==> src/rtl/risc_run_pkg.sv <==
// Shared types and default parameters for the risc_processor run controller.
package risc_run_pkg;

  typedef enum logic [2:0] {
    S_IDLE,
    S_RST,
    S_RUN,
    S_DRAIN,
    S_RD,
    S_CAP,
    S_OUT,
    S_DONE
  } run_state_t;

  localparam int DEF_DMEM_AW      = 10;
  localparam int DEF_DMEM_DW      = 16;
  localparam int DEF_RST_CYCLES   = 4;
  localparam int DEF_MAX_CYCLES   = 520;
  localparam int DEF_DRAIN_CYCLES = 3;
  localparam int DEF_DUMP_WORDS   = 3;

  // The shared phase counter must hold the largest value any phase loads.
  function automatic int cnt_width(input int a, input int b, input int c);
    int w;
    w = $clog2(a + 1);
    if ($clog2(b + 1) > w) w = $clog2(b + 1);
    if ($clog2(c + 1) > w) w = $clog2(c + 1);
    if (w < 1) w = 1;
    return w;
  endfunction

endpackage

==> src/rtl/run_cycle_counter.sv <==
// Loadable up/down counter with a zero flag, time-shared by the RST, RUN and
// DRAIN phases of the run controller.
module run_cycle_counter #(
  parameter int W = 4
) (
  input  logic         clk,
  input  logic         reset,
  input  logic         load,
  input  logic [W-1:0] load_val,
  input  logic         en,
  input  logic         up,
  output logic [W-1:0] count,
  output logic         zero
);

  always_ff @(posedge clk or posedge reset) begin
    if (reset)
      count <= '0;
    else if (load)
      count <= load_val;
    else if (en)
      count <= up ? count + W'(1) : count - W'(1);
  end

  assign zero = (count == '0);

endmodule

==> src/rtl/risc_run_ctrl.sv <==
// Run controller: holds the core in reset, runs it until halt or budget
// expiry, drains stores, then streams the first DUMP_WORDS dmem words out.
//
// state | meaning
// IDLE  | core held in reset, waiting for start
// RST   | core reset asserted for RST_CYCLES
// RUN   | core enabled, cycle budget counting up
// DRAIN | core enabled for DRAIN_CYCLES so in-flight stores retire
// RD    | controller drives dmem read address
// CAP   | read data captured into dump_data
// OUT   | dump word offered on valid/ready
// DONE  | core frozen and inspectable, dump complete
module risc_run_ctrl
  import risc_run_pkg::*;
#(
  parameter int DMEM_AW      = DEF_DMEM_AW,
  parameter int DMEM_DW      = DEF_DMEM_DW,
  parameter int RST_CYCLES   = DEF_RST_CYCLES,
  parameter int MAX_CYCLES   = DEF_MAX_CYCLES,
  parameter int DRAIN_CYCLES = DEF_DRAIN_CYCLES,
  parameter int DUMP_WORDS   = DEF_DUMP_WORDS
) (
  input  logic               clk,
  input  logic               reset,
  input  logic               start,
  output logic               cpu_reset,
  output logic               cpu_en,
  input  logic               halt_seen,
  output logic               dmem_sel,
  output logic [DMEM_AW-1:0] dmem_addr,
  input  logic [DMEM_DW-1:0] dmem_rdata,
  output logic               dump_valid,
  input  logic               dump_ready,
  output logic [DMEM_AW-1:0] dump_addr,
  output logic [DMEM_DW-1:0] dump_data,
  output logic               busy,
  output logic               done,
  output logic               timeout
);

  localparam int CW = cnt_width(MAX_CYCLES, RST_CYCLES, DRAIN_CYCLES);
  localparam logic [CW-1:0]    RST_LOAD   = CW'(RST_CYCLES - 1);
  localparam logic [CW-1:0]    RUN_LAST   = CW'(MAX_CYCLES - 1);
  localparam logic [CW-1:0]    DRAIN_LOAD = CW'(DRAIN_CYCLES - 1);
  // Index is one bit wider than the address so a full-memory dump compares cleanly.
  localparam logic [DMEM_AW:0] LAST_IDX   = (DMEM_AW + 1)'(DUMP_WORDS - 1);

  run_state_t        state, state_nxt;
  logic [DMEM_AW:0]  idx;
  logic              cnt_load, cnt_en, cnt_up, cnt_zero;
  logic [CW-1:0]     cnt_val, cnt;
  logic              idx_clr, idx_inc, cap, set_to, clr_to;

  run_cycle_counter #(.W(CW)) u_cnt (
    .clk      (clk),
    .reset    (reset),
    .load     (cnt_load),
    .load_val (cnt_val),
    .en       (cnt_en),
    .up       (cnt_up),
    .count    (cnt),
    .zero     (cnt_zero)
  );

  always_ff @(posedge clk or posedge reset) begin
    if (reset) begin
      state     <= S_IDLE;
      idx       <= '0;
      dump_addr <= '0;
      dump_data <= '0;
      timeout   <= 1'b0;
    end else begin
      state <= state_nxt;
      if (idx_clr)
        idx <= '0;
      else if (idx_inc)
        idx <= idx + 1'b1;
      if (cap) begin
        dump_data <= dmem_rdata;
        dump_addr <= idx[DMEM_AW-1:0];
      end
      if (clr_to)
        timeout <= 1'b0;
      else if (set_to)
        timeout <= 1'b1;
    end
  end

  always_comb begin
    state_nxt = state;
    cnt_load  = 1'b0;
    cnt_val   = '0;
    cnt_en    = 1'b0;
    cnt_up    = 1'b0;
    idx_clr   = 1'b0;
    idx_inc   = 1'b0;
    cap       = 1'b0;
    set_to    = 1'b0;
    clr_to    = 1'b0;
    case (state)
      S_IDLE, S_DONE: begin
        if (start) begin
          state_nxt = S_RST;
          cnt_load  = 1'b1;
          cnt_val   = RST_LOAD;
          clr_to    = 1'b1;
        end
      end
      S_RST: begin
        if (cnt_zero) begin
          state_nxt = S_RUN;
          cnt_load  = 1'b1;
        end else begin
          cnt_en = 1'b1;
        end
      end
      S_RUN: begin
        // Halt takes priority over budget expiry in the same cycle.
        if (halt_seen || cnt == RUN_LAST) begin
          set_to = !halt_seen;
          if (DRAIN_CYCLES == 0) begin
            state_nxt = S_RD;
            idx_clr   = 1'b1;
          end else begin
            state_nxt = S_DRAIN;
            cnt_load  = 1'b1;
            cnt_val   = DRAIN_LOAD;
          end
        end else begin
          cnt_en = 1'b1;
          cnt_up = 1'b1;
        end
      end
      S_DRAIN: begin
        if (cnt_zero) begin
          state_nxt = S_RD;
          idx_clr   = 1'b1;
        end else begin
          cnt_en = 1'b1;
        end
      end
      S_RD:  state_nxt = S_CAP;
      S_CAP: begin
        cap       = 1'b1;
        state_nxt = S_OUT;
      end
      S_OUT: begin
        if (dump_ready) begin
          if (idx == LAST_IDX) begin
            state_nxt = S_DONE;
          end else begin
            idx_inc   = 1'b1;
            state_nxt = S_RD;
          end
        end
      end
      default: state_nxt = S_IDLE;
    endcase
  end

  assign cpu_reset  = (state == S_IDLE) || (state == S_RST);
  assign cpu_en     = (state == S_RUN) || (state == S_DRAIN);
  assign dmem_sel   = (state == S_RD);
  assign dmem_addr  = dmem_sel ? idx[DMEM_AW-1:0] : '0;
  assign dump_valid = (state == S_OUT);
  assign busy       = (state != S_IDLE) && (state != S_DONE);
  assign done       = (state == S_DONE);

endmodule

==> config.mk <==
export PLATFORM = asap7
export DESIGN_NAME = risc_run_ctrl
export DESIGN_NICKNAME = d
export VERILOG_FILES = /design/src/rtl/risc_run_pkg.sv /design/src/rtl/run_cycle_counter.sv /design/src/rtl/risc_run_ctrl.sv
export SDC_FILE = /design/constraint.sdc
export NUM_CORES = 1
export LEC_CHECK = 0
export ABC_AREA = 1
export BUFFER_PORTS_ARGS = -buffer_cell BUFx2_ASAP7_75t_R
export CAP_MARGIN = 20
export CORE_ASPECT_RATIO = 1.1
export CORE_MARGIN = 0.5
export CORE_UTILIZATION = 40
export CORNER = TC
export DETAILED_ROUTE_END_ITERATION = 12
export HOLD_SLACK_MARGIN = 10.0
export PLACE_DENSITY = 0.68
export SYNTH_ARGS = -nofsm -noshare
export SYNTH_HDL_FRONTEND = slang
export SYNTH_HIERARCHICAL = 1
export SYNTH_MINIMUM_KEEP_SIZE = 0
export SYNTH_SLANG_ARGS = --single-unit
==> constraint.sdc <==
# times in ps, capacitances in fF
create_clock -name clk -period 570 [get_ports clk]
set_input_delay 57 -clock clk [delete_from_list [all_inputs] [get_ports clk]]
set_output_delay 57 -clock clk [all_outputs]
set_load 2 [all_outputs]
==> flow_results.xml <==
<?xml version="1.0" encoding="UTF-8"?>
<metrics>
  <group name="power_and_ir_drop">
    <metric name="power_density" unit="nW/um^2">10200</metric>
    <metric name="power.total" unit="uW">621</metric>
    <metric name="vdd_ir_drop_max" unit="mV">5.00</metric>
    <metric name="leakagePower" unit="nW">43.0</metric>
  </group>
  <group name="cts">
    <metric name="cts.reportedPaths.clkPinSlew" unit="ps">30</metric>
    <metric name="clk-insertion-delay-late" unit="ps">60</metric>
    <metric name="cts_tree" unit="">done</metric>
    <metric name="clock_sink_count" unit="">51</metric>
    <metric name="clock_tree.htree_level_count" unit="">2</metric>
    <metric name="holdBufCountCts" unit="">0</metric>
    <metric name="tritoncts.num_buffers" unit="">5</metric>
    <metric name="post-cts-setup-buffer-count" unit="">0</metric>
    <metric name="ctsRootBufferMaster" unit="">BUFx4</metric>
    <metric name="cts.repair.resized" unit="">0</metric>
    <metric name="clock_path_buffers" unit="">2</metric>
  </group>
  <group name="layout">
    <metric name="nNetsFinal" unit="">535</metric>
    <metric name="layout-drive-gt1-share" unit="%">28.8</metric>
    <metric name="fill_cells" unit="">666</metric>
    <metric name="finalCoreUtilization" unit="%">47.4</metric>
    <metric name="area_delta_synth_final" unit="%">16.7</metric>
    <metric name="antenna-diode-count" unit="">0</metric>
    <metric name="area_taken_by_multi_input_logic_gates" unit="um^2">27.6</metric>
    <metric name="finish.cell_count_without_fillers" unit="">601</metric>
    <metric name="layout.area.seq" unit="um^2">19.3</metric>
    <metric name="stdcell_area" unit="um^2">61.1</metric>
  </group>
  <group name="logic_synthesis">
    <metric name="synth.distinct_cells" unit="">38</metric>
    <metric name="synth_top_flop_cell" unit="">DFFASRHQNx1</metric>
    <metric name="synth_area_leaders" unit="">DFFASRHQNx1, NOR2x1, AO21x1, OAI21x1, INVx1</metric>
    <metric name="synth_most_common_cell" unit="">INVx1</metric>
    <metric name="synth_largest_type_area_fraction" unit="%">36.9</metric>
    <metric name="netlist.top_cell.by_area" unit="">DFFASRHQNx1</metric>
    <metric name="syn_inst" unit="">400</metric>
    <metric name="postSynthAreaPerCell" unit="um^2">0.131</metric>
    <metric name="synth_warnings" unit="">33</metric>
    <metric name="asyncSetResetFlopFracSynth" unit="%">100</metric>
    <metric name="synth.cell_area" unit="um^2">52.4</metric>
    <metric name="ys_seq_elements" unit="">51</metric>
    <metric name="synth.top_cells.by_count" unit="">INVx1, DFFASRHQNx1, NOR2x1</metric>
    <metric name="synth.yosys.seq_area_share" unit="%">36.9</metric>
  </group>
  <group name="routing">
    <metric name="wl" unit="um">889</metric>
    <metric name="final_antenna_net_count" unit="">0</metric>
    <metric name="dr_total_vias" unit="">3450</metric>
    <metric name="viasPerCell" unit="">5.74</metric>
    <metric name="route.detailed.wl_per_inst" unit="um">1.48</metric>
    <metric name="route.detailed.drc" unit="">0</metric>
    <metric name="drt_pass1_iterations" unit="">3</metric>
    <metric name="drt_iter0_markers" unit="">55</metric>
  </group>
  <group name="critical_path">
    <metric name="critical_path_arrival" unit="ps">480</metric>
    <metric name="setup.worst_path.end_class" unit="">flop</metric>
    <metric name="crit_required" unit="ps">615</metric>
    <metric name="crit_path_max_fanout" unit="">18</metric>
    <metric name="setup.worst_path.start_class" unit="">flop</metric>
    <metric name="crit_type" unit="">reg2reg</metric>
  </group>
  <group name="outcome">
    <metric name="outcome" unit="">complete, no violations</metric>
  </group>
  <group name="timing">
    <metric name="timing_worst_slew_pin_value" unit="ps">190</metric>
    <metric name="finalSetupViolations" unit="">0</metric>
    <metric name="crit_share_post_route" unit="%">76.4</metric>
    <metric name="hold_violations" unit="">0</metric>
    <metric name="fin_worst_skew" unit="ps">4.38</metric>
    <metric name="post-route-min-period" unit="ps">435</metric>
    <metric name="setup-tns-final" unit="ps">0</metric>
    <metric name="max_freq" unit="GHz">2.30</metric>
    <metric name="slew_viol_final" unit="">0</metric>
    <metric name="worst_slack" unit="ps">135</metric>
    <metric name="timing.hold.ws" unit="ps">13.4</metric>
    <metric name="max_slew_margin" unit="%">40.6</metric>
    <metric name="rsz0062_at_grt" unit="">no</metric>
  </group>
  <group name="floorplan">
    <metric name="die_width" unit="um">11.9</metric>
    <metric name="ioPinCount" unit="">64</metric>
    <metric name="initial_util" unit="%">40.6</metric>
    <metric name="die-height" unit="um">13.0</metric>
    <metric name="rows" unit="">44</metric>
    <metric name="die_area" unit="um^2">155</metric>
    <metric name="core-area" unit="um^2">129</metric>
  </group>
  <group name="place">
    <metric name="dp_slack" unit="ps">133</metric>
    <metric name="globalplace.congestion" unit="">0.534</metric>
    <metric name="dp_hpwl" unit="um">688</metric>
    <metric name="io_buffer_count" unit="">63</metric>
    <metric name="dpl-instance-area" unit="um^2">60.4</metric>
    <metric name="numPlacedInstances" unit="">594</metric>
  </group>
  <group name="global_routing">
    <metric name="maximum_number_of_pins_on_one_net_before_global_route_repair" unit="">53</metric>
    <metric name="gr-usage-all-layers" unit="%">7.34</metric>
    <metric name="globalRoute.totalOverflow" unit="">0</metric>
    <metric name="via_count_of_the_first_global_routing_pass" unit="">3220</metric>
    <metric name="grt_first_pass_wirelength" unit="um">1480</metric>
  </group>
  <group name="hold_path">
    <metric name="hold_path.class" unit="">in2reg</metric>
  </group>
  <group name="job">
    <metric name="max_cap_viol_count" unit="">0</metric>
  </group>
</metrics>
==> per-layer routing <==
layer | wire length [um] | vias up | GRT usage [%]
M1 | - | 1399 | -
M2 | 338 | 1880 | 16.4
M3 | 454 | 146 | 15.6
M4 | 76 | 25 | 1.83
M5 | 18 | 0 | 1.57
M6 | 0 | 0 | 0
M7 | 0 | - | 0
==> final cells by class <==
cell class	instances	area share (%)
tie	59	4.22
tap	88	4.20
clock inverter	2	0.262
multi-input combinational	255	45.2
clock buffer	5	0.835
timing repair buffer	66	7.95
inverter	75	5.65
sequential	51	31.6
==> path summary, 6_finish.rpt <==
check	startpoint	endpoint	slack (ps)	cells past startpoint
worst max-delay path	state[1]	u_cnt/count[8]	135	11
worst min-delay path	dmem_rdata[15]	dump_data[15]	13	2
worst max register to register	state[1]	u_cnt/count[8]	135	11
worst min register to register	timeout	timeout	57	1
max in group asynchronous	reset	state[2]	498	3
min in group asynchronous	reset	u_cnt/count[9]	14	2
==> worst max-delay path: stages, from the launching register on <==
cell         delay (ps)
DFFASRHQNx1         103
INVx2                28
AND3x4               33
INVx2                10
NOR2x1               86
FAx1                 38
INVx1                26
NOR2x1               22
AOI21x1              21
OAI21x1              15
AND2x2               23
OAI21x1              12
==> layout by cell type, fill, tap and decap left out, drive strengths merged, types with 4 or more instances in the layout <==
cell type / Yosys / layout
AND2: 27 / 27
AND3: 7 / 7
AO21: 42 / 42
AOI21: 10 / 10
AOI22: 4 / 4
BUF: 16 / 71
DFFASRHQN: 51 / 51
INV: 75 / 77
NAND2: 34 / 34
NAND3: 5 / 5
NOR2: 54 / 54
NOR3: 4 / 4
OAI21: 30 / 30
OR3: 4 / 4
TIEHI: 2 / 51
TIELO: 1 / 8
XNOR2: 6 / 6
XOR2: 12 / 12
==> power breakdown <==
| group | internal, mW | switching, mW | leakage, nW | total (mW) |
|---|---|---|---|---|
| Sequential | 0.141 | 0.0439 | 8.17 | 0.185 |
| Clock | 0.0177 | 0.0352 | 0.776 | 0.0529 |
| Combinational | 0.170 | 0.213 | 34.1 | 0.383 |
==> registers in the layout, indices dropped and copies added (netlist names) <==
| name | count |
|---|---|
| dump_addr | 10 |
| dump_data | 16 |
| idx | 11 |
| state | 3 |
| timeout | 1 |
| u_cnt/count | 10 |
==> logic make-up (layout without fill, tap and decap cells) <==
logic type	count (synthesis)	after routing	share of synthesized area, %
DFF	51	51	36.9
and+or+nand+nor	142	142	27.8
xor gates and xnor gates	18	18	5.60
other	3	59	0.251
AOI/OAI and AO/OA	94	94	19.0
adders and majority gates	1	1	0.390
buffers and inverters	91	148	10.0
Note: power is estimated with default switching activity, not from simulation.
